This design was run with a modified .lib file in place of the original IHP SG13G2 PDK's. Gate delays, capacitances and power were changed (see the excerpt below), so these are not the results of the original IHP SG13G2. The PDK's .lef, .gds and wire RC files are unchanged.

**config.mk**
```make
export PLATFORM = ihp-sg13g2
export DESIGN_NAME = alu_rr_arbiter
export DESIGN_NICKNAME = d
export VERILOG_FILES = /design/src/rtl/alu_rr_arbiter.sv
export SDC_FILE = /design/constraint.sdc
export NUM_CORES = 1
export LEC_CHECK = 0
export BUFFER_PORTS_ARGS = -buffer_cell sg13g2_buf_2
export CAP_MARGIN = 20
export CELL_PAD_IN_SITES_DETAIL_PLACEMENT = 2
export CELL_PAD_IN_SITES_GLOBAL_PLACEMENT = 2
export CORE_UTILIZATION = 28
export CTS_BUF_LIST = sg13g2_buf_8
export DETAILED_ROUTE_END_ITERATION = 10
export LIB_FILES = /design/modified/sg13g2_stdcell_typ_1p20V_25C.lib
export PLACE_DENSITY_LB_ADDON = 0.1
export SKIP_LAST_GASP = 1
export SYNTH_ARGS = -nofsm -noshare
export SYNTH_HDL_FRONTEND = slang
export SYNTH_SLANG_ARGS = --single-unit
```
**constraint.sdc**
```tcl
create_clock -name clk -period 0.8 [get_ports clk]
set_clock_uncertainty 0.05 [all_clocks]
set_input_delay 0.16 -clock clk [delete_from_list [all_inputs] [get_ports clk]]
set_output_delay 0.16 -clock clk [all_outputs]
set_load 0.02 [all_outputs]
```
**src/rtl/alu_rr_arbiter.sv**
```systemverilog
// ============================================================================
// Module   : alu_rr_arbiter
// Purpose  : Round-robin sharing of one external combinational ALU between two
//            valid/ready requesters (A, B). Optional statistics counters are
//            built when ALU_ARB_STATS_EN is defined.
// Revision : 1.0 - initial release
// ============================================================================
`default_nettype none

module alu_rr_arbiter #(
    parameter int DW    = 5,
    parameter int SEL_W = 2,
    parameter int CNT_W = 8
) (
    input  logic             clk,
    input  logic             rst,

    input  logic             a_req_valid,
    output logic             a_req_ready,
    input  logic [DW-1:0]    a_req_x,
    input  logic [DW-1:0]    a_req_y,
    input  logic [SEL_W-1:0] a_req_op,

    input  logic             b_req_valid,
    output logic             b_req_ready,
    input  logic [DW-1:0]    b_req_x,
    input  logic [DW-1:0]    b_req_y,
    input  logic [SEL_W-1:0] b_req_op,

    output logic [DW-1:0]    alu_x,
    output logic [DW-1:0]    alu_y,
    output logic [SEL_W-1:0] alu_s,
    input  logic [DW-1:0]    alu_f,
    input  logic             alu_cout,
    input  logic             alu_ovf,

    output logic             a_rsp_valid,
    input  logic             a_rsp_ready,
    output logic             b_rsp_valid,
    input  logic             b_rsp_ready,
    output logic [DW-1:0]    rsp_f,
    output logic             rsp_cout,
    output logic             rsp_ovf,

`ifdef ALU_ARB_STATS_EN
    output logic [CNT_W-1:0] a_ops_cnt,
    output logic [CNT_W-1:0] b_ops_cnt,
    output logic [CNT_W-1:0] ovf_cnt,
`endif
    output logic             busy
);

    typedef enum logic [1:0] {
        IDLE  = 2'd0,
        ISSUE = 2'd1,
        RESP  = 2'd2
    } state_t;

    state_t           r_state;
    state_t           w_next;
    logic             r_owner_b;
    logic             r_last_b;
    logic [DW-1:0]    r_alu_x;
    logic [DW-1:0]    r_alu_y;
    logic [SEL_W-1:0] r_alu_s;
    logic [DW-1:0]    r_rsp_f;
    logic             r_rsp_cout;
    logic             r_rsp_ovf;

    logic             w_grant_a;
    logic             w_grant_b;
    logic             w_rsp_hs;

    assign w_rsp_hs = (r_state == RESP) && (r_owner_b ? b_rsp_ready : a_rsp_ready);

    // Round-robin: on contention the requester that did not win last time goes.
    always_comb begin
        w_next    = r_state;
        w_grant_a = 1'b0;
        w_grant_b = 1'b0;
        case (r_state)
            IDLE: begin
                if (a_req_valid && b_req_valid) begin
                    w_grant_a = r_last_b;
                    w_grant_b = !r_last_b;
                end else begin
                    w_grant_a = a_req_valid;
                    w_grant_b = b_req_valid;
                end
                if (a_req_valid || b_req_valid) begin
                    w_next = ISSUE;
                end
            end
            ISSUE: w_next = RESP;
            RESP: begin
                if (w_rsp_hs) begin
                    w_next = IDLE;
                end
            end
            default: w_next = IDLE;
        endcase
    end

    always_ff @(posedge clk) begin
        if (rst) begin
            r_state    <= IDLE;
            r_owner_b  <= 1'b0;
            r_last_b   <= 1'b1;
            r_alu_x    <= '0;
            r_alu_y    <= '0;
            r_alu_s    <= '0;
            r_rsp_f    <= '0;
            r_rsp_cout <= 1'b0;
            r_rsp_ovf  <= 1'b0;
        end else begin
            r_state <= w_next;
            if (w_grant_a || w_grant_b) begin
                r_owner_b <= w_grant_b;
                r_last_b  <= w_grant_b;
                r_alu_x   <= w_grant_b ? b_req_x  : a_req_x;
                r_alu_y   <= w_grant_b ? b_req_y  : a_req_y;
                r_alu_s   <= w_grant_b ? b_req_op : a_req_op;
            end
            if (r_state == ISSUE) begin
                r_rsp_f    <= alu_f;
                r_rsp_cout <= alu_cout;
                r_rsp_ovf  <= alu_ovf;
            end
        end
    end

    // Ready is gated by rst so nothing is accepted on a reset edge.
    assign a_req_ready = w_grant_a && !rst;
    assign b_req_ready = w_grant_b && !rst;

    assign alu_x       = r_alu_x;
    assign alu_y       = r_alu_y;
    assign alu_s       = r_alu_s;
    assign rsp_f       = r_rsp_f;
    assign rsp_cout    = r_rsp_cout;
    assign rsp_ovf     = r_rsp_ovf;
    assign a_rsp_valid = (r_state == RESP) && !r_owner_b;
    assign b_rsp_valid = (r_state == RESP) &&  r_owner_b;
    assign busy        = (r_state != IDLE);

`ifdef ALU_ARB_STATS_EN
    localparam logic [CNT_W-1:0] C_CNT_MAX = '1;

    logic [CNT_W-1:0] r_a_cnt;
    logic [CNT_W-1:0] r_b_cnt;
    logic [CNT_W-1:0] r_ovf_cnt;

    always_ff @(posedge clk) begin
        if (rst) begin
            r_a_cnt   <= '0;
            r_b_cnt   <= '0;
            r_ovf_cnt <= '0;
        end else if (w_rsp_hs) begin
            if (!r_owner_b && (r_a_cnt != C_CNT_MAX)) begin
                r_a_cnt <= r_a_cnt + CNT_W'(1);
            end
            if (r_owner_b && (r_b_cnt != C_CNT_MAX)) begin
                r_b_cnt <= r_b_cnt + CNT_W'(1);
            end
            if (r_rsp_ovf && (r_ovf_cnt != C_CNT_MAX)) begin
                r_ovf_cnt <= r_ovf_cnt + CNT_W'(1);
            end
        end
    end

    assign a_ops_cnt = r_a_cnt;
    assign b_ops_cnt = r_b_cnt;
    assign ovf_cnt   = r_ovf_cnt;
`else
    if (CNT_W > 0) begin : g_stats_off
    end
`endif

endmodule

`default_nettype wire

```
**ihp-sg13g2_excerpts/config.mk**
```make
# Some lines of ihp-sg13g2/config.mk
# A value set with ?= is a default, which the design's own settings replace.
export DONT_USE_CELLS += \
sg13g2_lgcp_1 \
sg13g2_sighold \
sg13g2_slgcp_1 \
sg13g2_dfrbp_2
export MIN_ROUTING_LAYER    ?= Metal2
export MAX_ROUTING_LAYER    ?= Metal5
```
**ihp-sg13g2_excerpts/tech.lef**
```lef
# Some lines of ihp-sg13g2/lef/sg13g2_tech.lef
LAYER Metal1
  TYPE ROUTING ;
  DIRECTION HORIZONTAL ;
  PITCH 0.42 ;
  WIDTH 0.16 ;
END Metal1
LAYER Metal2
  TYPE ROUTING ;
  DIRECTION VERTICAL ;
  PITCH 0.48 ;
  WIDTH 0.20 ;
END Metal2
LAYER Metal3
  TYPE ROUTING ;
  DIRECTION HORIZONTAL ;
  PITCH 0.42 ;
  WIDTH 0.20 ;
END Metal3
LAYER Metal4
  TYPE ROUTING ;
  DIRECTION VERTICAL ;
  PITCH 0.48 ;
  WIDTH 0.20 ;
END Metal4
LAYER Metal5
  TYPE ROUTING ;
  DIRECTION HORIZONTAL ;
  PITCH 0.42 ;
  WIDTH 0.20 ;
END Metal5
# Some lines of ihp-sg13g2/lef/sg13g2_stdcell.lef
SITE CoreSite
  CLASS CORE ;
  SIZE 0.48 BY 3.78 ;
END CoreSite
```
**ihp-sg13g2_excerpts/setRC.tcl**
```tcl
# Some lines of ihp-sg13g2/setRC.tcl
# kohm/um and pF/um, for estimates until the routed wires are extracted.
set_layer_rc -layer Metal2 -resistance 2.53519E-03 -capacitance 1.69121E-04
set_layer_rc -layer Metal3 -resistance 1.54329E-03 -capacitance 1.82832E-04
set_layer_rc -layer Metal4 -resistance 6.31424E-04 -capacitance 1.66454E-04
set_layer_rc -layer Metal5 -resistance 6.84051E-04 -capacitance 8.57431E-05
set_wire_rc -signal -resistance 2.07259E-03 -capacitance 1.73072E-04
set_wire_rc -clock -resistance 2.48603E-03 -capacitance 1.44812E-04
```
**ihp-sg13g2_excerpts/modified/cells.lib**
```liberty
/* modified .lib: these are not the original PDK's values */
/* Excerpt of the modified library that the flow read. It holds, for a selection of cell families,
   the type with the most total area after synthesis (run 1). Some cells of the worst setup path
   after layout (run 1) are included. Delay tables are given for some arcs of that path, cut to the
   rows and columns near its slews and loads. Further tables are examples, with their first few
   index points only. Other cells, attributes and tables are omitted. */
/* /design/modified/sg13g2_stdcell_typ_1p20V_25C.lib (modified) */
library (sg13g2_stdcell_typ_1p20V_25C) {
  delay_model : table_lookup;
  capacitive_load_unit (1,pf);
  leakage_power_unit : "1pW";
  time_unit : "1ns";
  voltage_unit : "1V";
  input_threshold_pct_fall : 50;
  input_threshold_pct_rise : 50;
  nom_voltage : 1.2;
  output_threshold_pct_fall : 50;
  output_threshold_pct_rise : 50;
  slew_lower_threshold_pct_fall : 20;
  slew_lower_threshold_pct_rise : 20;
  slew_upper_threshold_pct_fall : 80;
  slew_upper_threshold_pct_rise : 80;
  power_lut_template (POWER_7x7ds1) {
    variable_1 : input_transition_time;
    variable_2 : total_output_net_capacitance;
  }
  lu_table_template (TIMING_DELAY_7x7ds1) {
    variable_1 : input_net_transition;
    variable_2 : total_output_net_capacitance;
  }
  power_lut_template (passive_POWER_7x1ds1) {
    variable_1 : input_transition_time;
  }
  cell (sg13g2_a221oi_1) {
    area : 14.5152;
    cell_leakage_power : 126.285;
    pin (Y) {
      direction : "output";
      function : "!((A1*A2)+(B1*B2)+C1)";
      timing () {
        related_pin : "A1";
        timing_sense : negative_unate;
        timing_type : combinational;
        cell_rise (TIMING_DELAY_7x7ds1) {
          index_1 ("0.0186, 0.0966, 0.174");
          index_2 ("0.001, 0.0234, 0.039");
          values ( \
            "0.0672777, 0.193631, 0.2803", \
            "0.0851363, 0.212814, 0.299699", \
            "0.0975309, 0.227274, 0.314344" \
          );
        }
      }
      internal_power () {
        related_pin : "C1";
        rise_power (POWER_7x7ds1) {
          index_1 ("0.0186, 0.0966, 0.174");
          index_2 ("0.001, 0.0234");
          values ( \
            "0.00481847, 0.00522247", \
            "0.00463321, 0.00491348", \
            "0.00480724, 0.00491988" \
          );
        }
      }
    }
    pin (A1) {
      direction : "input";
      capacitance : 0.00272923;
    }
    pin (A2) {
      direction : "input";
      capacitance : 0.00276227;
    }
    pin (B1) {
      direction : "input";
      capacitance : 0.00269057;
    }
    pin (B2) {
      direction : "input";
      capacitance : 0.00277894;
    }
    pin (C1) {
      direction : "input";
      capacitance : 0.00262743;
    }
  }
  cell (sg13g2_and2_1) {
    area : 9.072;
    cell_leakage_power : 85.3182;
    pin (X) {
      direction : "output";
      function : "(A*B)";
      timing () {
        related_pin : "A";
        timing_sense : positive_unate;
        timing_type : combinational;
        cell_rise (TIMING_DELAY_7x7ds1) {
          index_1 ("0.0186, 0.0966");
          index_2 ("0.001, 0.0234");
          values ( \
            "0.0384525, 0.0783476", \
            "0.0571226, 0.0975821" \
          );
        }
      }
    }
    pin (A) {
      direction : "input";
      capacitance : 0.00226288;
    }
    pin (B) {
      direction : "input";
      capacitance : 0.00225715;
    }
  }
  cell (sg13g2_buf_2) {
    area : 9.072;
    pin (X) {
      direction : "output";
      function : "A";
      timing () {
        related_pin : "A";
        timing_sense : positive_unate;
        timing_type : combinational;
        cell_rise (TIMING_DELAY_7x7ds1) {
          index_1 ("0.0186, 0.0966");
          index_2 ("0.001, 0.0468");
          values ( \
            "0.0308376, 0.0694111", \
            "0.0514296, 0.0905977" \
          );
        }
      }
    }
    pin (A) {
      direction : "input";
      capacitance : 0.00214779;
    }
  }
  cell (sg13g2_buf_8) {
    area : 23.5872;
    cell_leakage_power : 817.374;
    pin (X) {
      direction : "output";
      function : "A";
    }
    pin (A) {
      direction : "input";
      capacitance : 0.00702394;
    }
  }
  cell (sg13g2_dfrbpq_1) {
    area : 48.9888;
    cell_leakage_power : 439.044;
    pin (Q) {
      direction : "output";
      function : "IQ";
      timing () {
        related_pin : "CLK";
        timing_sense : non_unate;
        timing_type : rising_edge;
        cell_fall (TIMING_DELAY_7x7ds1) {
          index_1 ("0.0186, 0.0966");
          index_2 ("0.001, 0.0234");
          values ( \
            "0.124971, 0.169386", \
            "0.155434, 0.199951" \
          );
        }
      }
    }
    pin (CLK) {
      direction : "input";
      capacitance : 0.00296356;
      internal_power () {
        rise_power (passive_POWER_7x1ds1) {
          index_1 ("0.0186, 0.0966, 0.174");
          values ( \
            "0.0125934, 0.012153, 0.0121831" \
          );
        }
      }
    }
    pin (D) {
      direction : "input";
      capacitance : 0.00151899;
    }
    pin (RESET_B) {
      direction : "input";
      capacitance : 0.00544273;
    }
    ff (IQ,IQN) {
      clear : "RESET_B'";
      clocked_on : "CLK";
      next_state : "D";
    }
  }
  cell (sg13g2_inv_1) {
    area : 5.4432;
    cell_leakage_power : 54.1828;
    pin (Y) {
      direction : "output";
      function : "!(A)";
    }
    pin (A) {
      direction : "input";
      capacitance : 0.00235131;
    }
  }
  cell (sg13g2_inv_2) {
    area : 7.2576;
    pin (Y) {
      direction : "output";
      function : "!(A)";
      timing () {
        related_pin : "A";
        timing_sense : negative_unate;
        timing_type : combinational;
        cell_fall (TIMING_DELAY_7x7ds1) {
          index_1 ("0.0186, 0.0966");
          index_2 ("0.001, 0.0468");
          values ( \
            "0.0107277, 0.0444335", \
            "0.0212152, 0.0726944" \
          );
        }
      }
    }
    pin (A) {
      direction : "input";
      capacitance : 0.0046534;
    }
  }
  cell (sg13g2_mux2_1) {
    area : 18.144;
    cell_leakage_power : 273.436;
    pin (X) {
      direction : "output";
      function : "(!S*A0)+(S*A1)";
      timing () {
        related_pin : "A0";
        timing_sense : positive_unate;
        timing_type : combinational;
        cell_rise (TIMING_DELAY_7x7ds1) {
          index_1 ("0.0186, 0.0966, 0.174");
          index_2 ("0.001, 0.0234");
          values ( \
            "0.0598771, 0.1134", \
            "0.0867929, 0.140568", \
            "0.105109, 0.159561" \
          );
        }
      }
    }
    pin (A0) {
      direction : "input";
      capacitance : 0.00278055;
    }
    pin (A1) {
      direction : "input";
      capacitance : 0.00288461;
    }
    pin (S) {
      direction : "input";
      capacitance : 0.00505031;
    }
  }
  cell (sg13g2_nand2_1) {
    area : 7.2576;
    cell_leakage_power : 68.2463;
    pin (Y) {
      direction : "output";
      function : "!(A*B)";
      timing () {
        related_pin : "A";
        timing_sense : negative_unate;
        timing_type : combinational;
        cell_rise (TIMING_DELAY_7x7ds1) {
          index_1 ("0.0186, 0.0966, 0.174");
          index_2 ("0.001, 0.0234");
          values ( \
            "0.0188559, 0.072094", \
            "0.0362756, 0.107496", \
            "0.0449688, 0.135546" \
          );
        }
      }
    }
    pin (A) {
      direction : "input";
      capacitance : 0.00282821;
    }
    pin (B) {
      direction : "input";
      capacitance : 0.00291856;
    }
  }
  cell (sg13g2_nor2_1) {
    area : 7.2576;
    cell_leakage_power : 93.7036;
    pin (Y) {
      direction : "output";
      function : "!(A+B)";
    }
    pin (A) {
      direction : "input";
      capacitance : 0.00337515;
    }
    pin (B) {
      direction : "input";
      capacitance : 0.00324016;
    }
  }
  cell (sg13g2_nor2_2) {
    area : 10.8864;
    pin (Y) {
      direction : "output";
      function : "!(A+B)";
      timing () {
        related_pin : "A";
        timing_sense : negative_unate;
        timing_type : combinational;
        cell_rise (TIMING_DELAY_7x7ds1) {
          index_1 ("0.0186, 0.0966, 0.174");
          index_2 ("0.001, 0.0234, 0.039");
          values ( \
            "0.021667, 0.0584117, 0.083358", \
            "0.0345005, 0.0752939, 0.100678", \
            "0.0410247, 0.0884015, 0.115266" \
          );
        }
      }
    }
    pin (A) {
      direction : "input";
      capacitance : 0.00644169;
    }
    pin (B) {
      direction : "input";
      capacitance : 0.0062208;
    }
  }
  cell (sg13g2_nor4_1) {
    area : 10.8864;
    pin (Y) {
      direction : "output";
      function : "!(A+B+C+D)";
      timing () {
        related_pin : "C";
        timing_sense : negative_unate;
        timing_type : combinational;
        cell_rise (TIMING_DELAY_7x7ds1) {
          index_1 ("0.0186, 0.0966");
          index_2 ("0.001, 0.0234");
          values ( \
            "0.0536973, 0.200501", \
            "0.0668613, 0.214713" \
          );
        }
      }
    }
    pin (A) {
      direction : "input";
      capacitance : 0.00331529;
    }
    pin (B) {
      direction : "input";
      capacitance : 0.00333333;
    }
    pin (C) {
      direction : "input";
      capacitance : 0.00329929;
    }
    pin (D) {
      direction : "input";
      capacitance : 0.00314417;
    }
  }
  cell (sg13g2_o21ai_1) {
    area : 9.072;
    cell_leakage_power : 87.3816;
    pin (Y) {
      direction : "output";
      function : "!((A1+A2)*B1)";
      timing () {
        related_pin : "A1";
        timing_sense : negative_unate;
        timing_type : combinational;
        cell_rise (TIMING_DELAY_7x7ds1) {
          index_1 ("0.0186, 0.0966, 0.174");
          index_2 ("0.001, 0.0234, 0.039");
          values ( \
            "0.0394365, 0.13194, 0.195281", \
            "0.0562555, 0.151059, 0.214566", \
            "0.0671916, 0.167421, 0.231161" \
          );
        }
      }
      internal_power () {
        related_pin : "B1";
        rise_power (POWER_7x7ds1) {
          index_1 ("0.0186, 0.0966");
          index_2 ("0.001, 0.0234, 0.039");
          values ( \
            "0.00182971, 0.00238457, 0.00237633", \
            "0.00166401, 0.00212956, 0.00217166" \
          );
        }
      }
    }
    pin (A1) {
      direction : "input";
      capacitance : 0.00414701;
    }
    pin (A2) {
      direction : "input";
      capacitance : 0.00410894;
    }
    pin (B1) {
      direction : "input";
      capacitance : 0.00394784;
    }
  }
  cell (sg13g2_tiehi) {
    area : 7.2576;
    cell_leakage_power : 36.5816;
    pin (L_HI) {
      direction : "output";
      function : "1";
    }
  }
}
```
(results with the modified .lib)
### Word-level counts from Yosys, hierarchy flattened

Index checks and enable logic that the tools add are counted.

* memories: 0
* logic and storage cells: 38
* memory bits (read-only): 0
* bits in latches: 0
* output and inout bits: 24
* input bits: 37
* bits in writable memories: 0
* register bits: 23

* bitwise logic cells: 0
* multiply operators: 0
* add/subtract/negate cells: 0
* reductions and logical operators: 14
* order comparisons: 0
* equality and inequality tests: 4
* shift operators: 0
* multiplexer cells: 11
* div/mod/pow operators: 0

Operator list (count)
* 5-bit 2-to-1 mux: 2
* 1-bit logical AND: 6
* 2-bit 2-to-1 mux: 3
* 2-bit case mux with 3 select lines: 1
* 1-bit 2-to-1 mux: 5
* 2-bit != test, second input constant: 2
* 1-bit zero test: 3
* 2-bit by 1-bit equality test with 1-bit output, second input constant: 1
* 2-bit equality test, second input constant: 1
* 2-bit zero test: 1
* 1-bit logical OR: 2
* 2-bit AND reduction: 1
* 2-bit nonzero test: 1

### Longest topological paths before layout

Gate-level depths: netlist (run 1).

* depth in word-level cells: 4
* mapped depth: 5
* mapped depth without buffers: 4

### Worst setup path before layout (run 1)

OpenSTA, ideal clock, no wires.

* path type: register -> output
* from: register r_state[0]
* to: output a_req_ready
* path slack: 126 ps
* stages on the path, launching flop included: 5
* arrival time: 464 ps
* data required time: 590 ps
* buffers on the path: 1
* path through: dfrbpq_1 > nor2_2 > inv_2 > buf_4 > nor4_1

* cells in the longest elaborated chain, start to end: 3

Ends and longest elaborated chain
* start: declaration: RTL line 59 `state_t r_state;`
* start signal: assignment: RTL line 116 `r_state <= w_next;`
* 2-bit zero test: RTL line 81 `case (r_state)`
* 1-bit 2-to-1 mux: RTL line 81
* 1-bit logical AND: RTL line 133 `assign a_req_ready = w_grant_a && !rst;`
* end: declaration: RTL line 19 `output logic a_req_ready,`

Every way passes these cells.

### Worst setup path in the final report (run 1)

Same ends and word-level chain as after synthesis.

### Cells and area after synthesis (run 1), for the excerpt's cell types

Cells by type
* dfrbpq_1: count 23, total area 1126.7 µm²
* a221oi_1: count 24, total area 348.4 µm²
* o21ai_1: count 16, total area 145.2 µm²
* and2_1: count 13, total area 117.9 µm²
* nand2_1: count 15, total area 108.9 µm²
* buf_8: count 4, total area 94.3 µm²
* inv_1: count 13, total area 70.8 µm²
* buf_2: count 3, total area 27.2 µm²
* inv_2: count 3, total area 21.8 µm²
* nor2_1: count 3, total area 21.8 µm²
* nor4_1: count 2, total area 21.8 µm²
* mux2_1: count 1, total area 18.1 µm²
* nor2_2: count 1, total area 10.9 µm²
* tiehi: count 1, total area 7.3 µm²
* types not in the excerpt (9): count 22, total area 221.4 µm²
* all cells: count 144, total area 2362.3 µm²

### Worst setup path after layout (run 1), arc by arc

With extracted wires. A load is pins plus wire; the timer also models wire resistance, so a delay can differ from the table's value at that load.

* path type: register -> output
* clock arrival at the launching flip-flop: 0.0722 ns

Arcs
* dfrbpq_1: arc CLK -> Q, transitions rise -> fall, wire delay to the input 0.0000 ns, slew at the input 0.0148 ns, load capacitance 0.0211 pF, arc delay 0.1633 ns, output arrival 0.2355 ns
* nor2_2: arc A -> Y, transitions fall -> rise, wire delay to the input 0.0001 ns, slew at the input 0.0587 ns, load capacitance 0.0179 pF, arc delay 0.0574 ns, output arrival 0.2930 ns
* inv_2: arc A -> Y, transitions rise -> fall, wire delay to the input 0.0002 ns, slew at the input 0.0516 ns, load capacitance 0.0144 pF, arc delay 0.0272 ns, output arrival 0.3204 ns
* nor4_1: arc C -> Y, transitions fall -> rise, wire delay to the input 0.0001 ns, slew at the input 0.0203 ns, load capacitance 0.0049 pF, arc delay 0.0795 ns, output arrival 0.3999 ns
* buf_2: arc A -> X, transitions rise -> rise, wire delay to the input 0.0001 ns, slew at the input 0.0772 ns, load capacitance 0.0236 pF, arc delay 0.0654 ns, output arrival 0.4654 ns

* arrival time: 0.4657 ns
* data required time: 0.5900 ns
* path slack: 0.1243 ns

(results with the modified .lib)
==> metrics, run 1 <==
outcome=completed; Well Taps=0; Post-Syn Area per Cell=16.4 sq um; H-tree depth=2; clock root cell=buf_8; Max Fclk=1.48 GHz; simple-gate share of the synthesized area=15.1%; CTS tree=built; Setup crit start kind=flip-flop; RSZ-0062 raised after global routing=false; Die Width=127 microns; post-synthesis sequential area ratio=47.7%; Hold Worst Slack=0.138 ns; clk slew on worst S/H paths=0.01 ns; Distinct cells, synth=23; IO Count=61; Core ar.=7930 sq um; GRT Overall Usage=5.81%; Die Area=16100 sq um; Final setup violation count=0; max-fanout violation count=0; Worst Path Arrival=0.47 ns; Slew @ Worst Pin=0.109 ns; period utilization=84.5%; DRC Markers=0; Fin Setup TNS=0 ns; final slew viol count=0; DR vias=1275; Tightest Hold Check Type=in2reg; area grow syn2layout=32.4%; cts repair resizes=0; maximum vdd drop=6.74 mV; post-synthesis xor/xnor area fraction=0%; Setup Crit Path Kind=reg2out; flops & latches, synth=23; Fillers=568; initial antenna violation count=0; Post-CTS Hold Buffers=0; max_cap viols=0; CP max FO=4; CP Data Required Time=0.59 ns; Leakage=206 nW; final hold vios=0; Final Util=39.5%; PD cells=1090 nW/um^2; Clock Path Buffers=2; WL/cell=27.6 microns; Worst-Skew Late Latency=0.07 ns; hpwl dp=5.45 mm; ratio of cells with drive above 1 in the final layout=30.9%; min Tclk post-route=0.676 ns; Row Count=23; First-pass DRT Iterations=4; Vias/cell=5.40; Netlist Area Pre-Place=2360 sq um; antenna cells=0; final setup margin=0.124 ns; Slew HR=95.6%; CTS sink cnt=23; Post-DRT Antenna Nets=0; largest family of logic cells by synthesized area=compound AO/OA/AOI/OAI gates; DIE HEIGHT=127 microns; multiplexer area fraction after synthesis=0.768%; first-pass GRT wire length=9.90 mm; Post-Syn Instances=144; # Post-CTS Setup Buffers=0; Final nets=274; number of global-route vias before repair=1445; RePlAce Congestion=0.509; Routed WL=6.52 mm; synth warn=1; total CTS buffers=5; Final Power=3.41 mW; port bufs=60; Place WS=0.108 ns; Initial Util=29.8%; grt ovf=0; initial DRC count=27; crit end category=output port; complex-gate fraction of the synthesized area=24.3%; largest net degree at the start of global routing=9
==> synth_stat cells <==
cell type | count | share of area, %
a221oi_1 | 24 | 15
dfrbpq_1 | 23 | 48
o21ai_1 | 16 | 6.1
nand2_1 | 15 | 4.6
and2_1 | 13 | 5.0
inv_1 | 13 | 3.0
a21oi_1 | 9 | 3.5
buf_8 | 4 | 4.0
buf_1 | 3 | 0.92
buf_2 | 3 | 1.2
buf_4 | 3 | 1.8
inv_2 | 3 | 0.92
nor2_1 | 3 | 0.92
nor2b_1 | 2 | 0.77
nor4_1 | 2 | 0.92
mux2_1 | 1 | 0.77
nand2_2 | 1 | 0.46
nand2b_1 | 1 | 0.38
nand2b_2 | 1 | 0.61
nand3_1 | 1 | 0.38
nor2_2 | 1 | 0.46
nor2b_2 | 1 | 0.54
tiehi | 1 | 0.31
==> metrics by stage <==
step / instance area (sq um) / instances
3_5_place_dp: 3000 / 230
2_1_floorplan: 2520 / 166
4_1_cts: 3130 / 236
3_3_place_gp: 3000 / 230
5_1_grt: 3130 / 236
6_report: 3130 / 236
==> per-layer routing <==
layer	share of wire [%]	track usage [%]	routed length [microns]	vias up
Metal1	-	-	-	693
Metal2	54	14.4	3530	574
Metal3	45	9.38	2960	8
Metal4	0.43	0	28	0
Metal5	0	0	0	-
==> worst max-delay path: stages (launching register included) <==
cell and delay (ns):
dfrbpq_1 0.16, nor2_2 0.06, inv_2 0.03, nor4_1 0.08, buf_2 0.07
==> final timing paths <==
kind / startpoint / to / slack [ns] / depth (start not counted)
worst max register to register: r_last_b$_SDFFE_PP1P_ / alu_y[3]$_SDFFE_PP0P_ / 0.15 / 4
worst max-delay path: r_state[0]$_SDFFE_PP0P_ / a_req_ready / 0.12 / 4
worst min register to register: alu_y[1]$_SDFFE_PP0P_ / alu_y[1]$_SDFFE_PP0P_ / 0.16 / 2
worst min-delay path: rst / r_state[0]$_SDFFE_PP0P_ / 0.14 / 2
==> placed cells by master, fill, tap and decap left out, types with 2 or more instances in the layout <==
cell,synthesis,final
inv_2,3,3
buf_2,3,61
dfrbpq_1,23,23
inv_1,13,14
nor2b_1,2,2
o21ai_1,16,16
nor2_1,3,3
nand2_1,15,15
buf_8,4,5
nor4_1,2,2
buf_1,3,16
and2_1,13,13
a21oi_1,9,9
a221oi_1,24,24
tiehi,1,23
==> final cells by class <==
type	count	area [sq um]	share of cell area, %
Clock buffer	5	118	3.77
Clock inverter	1	5.44	0.174
Inverter	16	92.5	2.96
Multi-Input combinational cell	91	949	30.3
Sequential cell	23	1130	36.0
Tie cell	23	167	5.34
Timing Repair Buffer	77	670	21.4
==> sequential cells by signal (all words and copies together), names as in the netlist <==
register / count
alu_s: 2
alu_x: 5
alu_y: 5
r_last_b: 1
r_owner_b: 1
r_state: 2
rsp_cout: 1
rsp_f: 5
rsp_ovf: 1
==> cells by family (layout without fill, tap and decap cells) <==
logic type	count (synthesis)	in the layout
AO/OA/AOI/OAI	49	49
AND/OR/NAND/NOR	41	41
buffers and inverters	29	99
flip-flops	23	23
other	1	23
multiplexers	1	1
==> power breakdown <==
group / internal (mW) / switching [mW]
Clock: 0.564 / 0.297
Sequential: 1.94 / 0.0371
Combinational: 0.259 / 0.314
Total: 2.76 / 0.648
No activity file was read; power rests on OpenSTA's default activity.
==> inputs of run 2 (changes only) <==
ABC_AREA = 1   (was unset)
CORE_UTILIZATION = 29   (was 28)
(results with the modified .lib)
==> metrics, run 2 <==
max_cap viols=0 (unchanged); total CTS buffers=5 (unchanged); Post-DRT Antenna Nets=0 (unchanged); Setup crit start kind=flip-flop; RePlAce Congestion=0.502 (-1.4%); top-area cell type share of the netlist area=44.3% (-3.4 points); max-fanout violation count=0 (unchanged); Netlist Area Pre-Place=2540 sq um (+7.6%); Worst-Skew Late Latency=0.07 ns (about the same); ratio of cells with drive above 1 in the final layout=28.3% (-2.7 points); placed inst area=3270 sq um (+8.8%); ys flop type=dfrbpq_1; port bufs=60 (unchanged); initial DRC count=43 (+59%); leading cell types in the layout, fill and taps excluded=buf_2, nor2_1, inv_1; slowest stage delay, CP=0.18 ns (+0.02 ns); antenna cells=0 (unchanged); clk slew on worst S/H paths=0.01 ns (about the same); most common cell after layout, fill and taps aside=buf_2; synth warn=1 (unchanged); post-synthesis sequential area ratio=44.3% (-3.4 points); Die Area=16500 sq um (+2.8%); Fin Setup TNS=0 ns (unchanged); final slew viol count=0 (unchanged); Post-Syn Area per Cell=13.0 sq um (-21%); area leader, netlist=dfrbpq_1; Vias/cell=4.54 (-16%); Final Power=3.71 mW (+8.9%); largest net degree at the start of global routing=9 (unchanged); Hold Worst Slack=0.143 ns (+0.00554 ns); Die Width=129 microns (+1.4%); DR vias=1317 (+3.3%); RSZ-0062 raised after global routing=false; Routed WL=6.14 mm (-5.9%); Post-Syn Instances=196 (+36%); GRT Overall Usage=5.38% (-0.42 points); Well Taps=0 (unchanged); Worst Path Arrival=0.50 ns (+0.03 ns); final hold vios=0 (unchanged); IO Count=61 (unchanged); CTS tree=built; final instance area=3390 sq um (+8.5%); CTS sink cnt=23 (unchanged); CP Data Required Time=0.59 ns (about the same); Slew @ Worst Pin=0.112 ns (+0.00284 ns); hpwl dp=5.25 mm (-3.6%); Crit-path slowest cell=dfrbpq_1; Initial Util=30.1% (+0.30 points); # Post-CTS Setup Buffers=0 (unchanged); WL/cell=21.2 microns (-23%); number of global-route vias before repair=1508 (+4.4%); number of non-filler instances in the completed layout=290 (+23%); DIE HEIGHT=129 microns (+1.4%); period utilization=89.0% (+4.5 points); cells along the critical path=nor2_2, nand2_2, nor3_1, buf_2; placed cell count=284 (+23%); First-pass DRT Iterations=4 (unchanged); Final setup violation count=0 (unchanged); Final nets=328 (+20%); H-tree depth=2 (unchanged); cts repair resizes=0 (unchanged); Leakage=217 nW (+5.4%); first-pass GRT wire length=9.58 mm (-3.2%); clock root cell=buf_8; DRC Markers=0 (unchanged); Tightest Hold Check Type=in2reg; outcome=completed; Setup Crit Path Kind=reg2out; Slew HR=95.5% (-0.11 points); flops & latches, synth=23 (unchanged); area grow syn2layout=33.5%; CP max FO=5 (+1); maximum vdd drop=4.43 mV (-34%); Post-CTS Hold Buffers=0 (unchanged); Row Count=24 (+4.3%); Clock Path Buffers=2 (unchanged); most frequent cells after synthesis=nor2_1, inv_1, nor2b_1; most common cell in the netlist=nor2_1; R2R setup slack=0.11 ns (-0.04 ns); initial antenna violation count=0 (unchanged); Distinct cells, synth=20 (-13%); Synth area leaders=dfrbpq_1, nor2_1, nor2b_1, nor3_1, inv_1; PD cells=1090 nW/um^2 (+0.41%); Core ar.=8450 sq um (+6.5%); crit end category=output port; Max Fclk=1.41 GHz (-5.1%); grt ovf=0 (unchanged); min Tclk post-route=0.712 ns (+0.0360 ns)
[run 2: changes by cell type in the layout (fill, tap and decap cells not counted), moves of 5 or more]
cell,before,now
and2_1,13,1
o21ai_1,16,1
nor2_1,3,44
nor2b_2,1,6
inv_1,14,36
a221oi_1,24,0
buf_1,16,11
nand2_1,15,0
nor2b_1,2,30
a21oi_1,9,14
nor3_1,0,24
[run 2: final timing paths]
kind / end / cells past startpoint / startpoint
setup / recovery: b_req_ready / 4 / r_state[0]$_SDFFE_PP0P_
hold / removal: rsp_f[2]$_SDFFE_PP0P_ / 3 / alu_f[2]
setup reg to reg: alu_x[2]$_SDFFE_PP0P_ / 7 / r_state[0]$_SDFFE_PP0P_
hold reg to reg: rsp_cout$_SDFFE_PP0P_ / 2 / rsp_cout$_SDFFE_PP0P_
[run 2: cell type report]
class	instances	area, sq um
multi-input cells	128	1130
fillers	643	5050
clock inverters	1	5.44
tie cells	23	167
repair buffers	74	651
clock buffers	5	118
inverters	36	198
flip-flops and latches	23	1130
[run 2: worst max-delay path, delay by kind of cell (launching register included)]
| kind | cells | cell delay, ns |
|---|---|---|
| buf+inv | 1 | 0.07 |
| flops | 1 | 0.18 |
| simple gates | 3 | 0.18 |
[run 2: where the power goes]
group          switching, mW  internal [mW]
combinational          0.444          0.372
clock                  0.287          0.563
sequential            0.0527           1.99
[run 2: layer usage]
layer / global-route usage [%] / up-vias / share of wire [%] / wire length [microns]
Metal5: 0 / - / 0 / 0
Metal4: 0 / 0 / 0.049 / 3
Metal3: 7.68 / 2 / 40 / 2440
Metal2: 14.7 / 536 / 60 / 3700
Metal1: - / 779 / - / -
[run 2: cells by family after synthesis]
logic type / Yosys count / share of synthesized area, %
other: 1 / 0.286
AOI/OAI and AO/OA: 17 / 6.35
buffers and inverters: 44 / 11.1
DFF: 23 / 44.3
and+or+nand+nor: 111 / 38.0
[run 2: stage by stage]
stage	util (%)	worst slack, ns
floorplan	-	0.116
detailed placement	38.7	0.0715
finish	40.2	0.0883
global route	40.2	0.0310
CTS	40.2	0.0755
global placement	38.7	0.0864
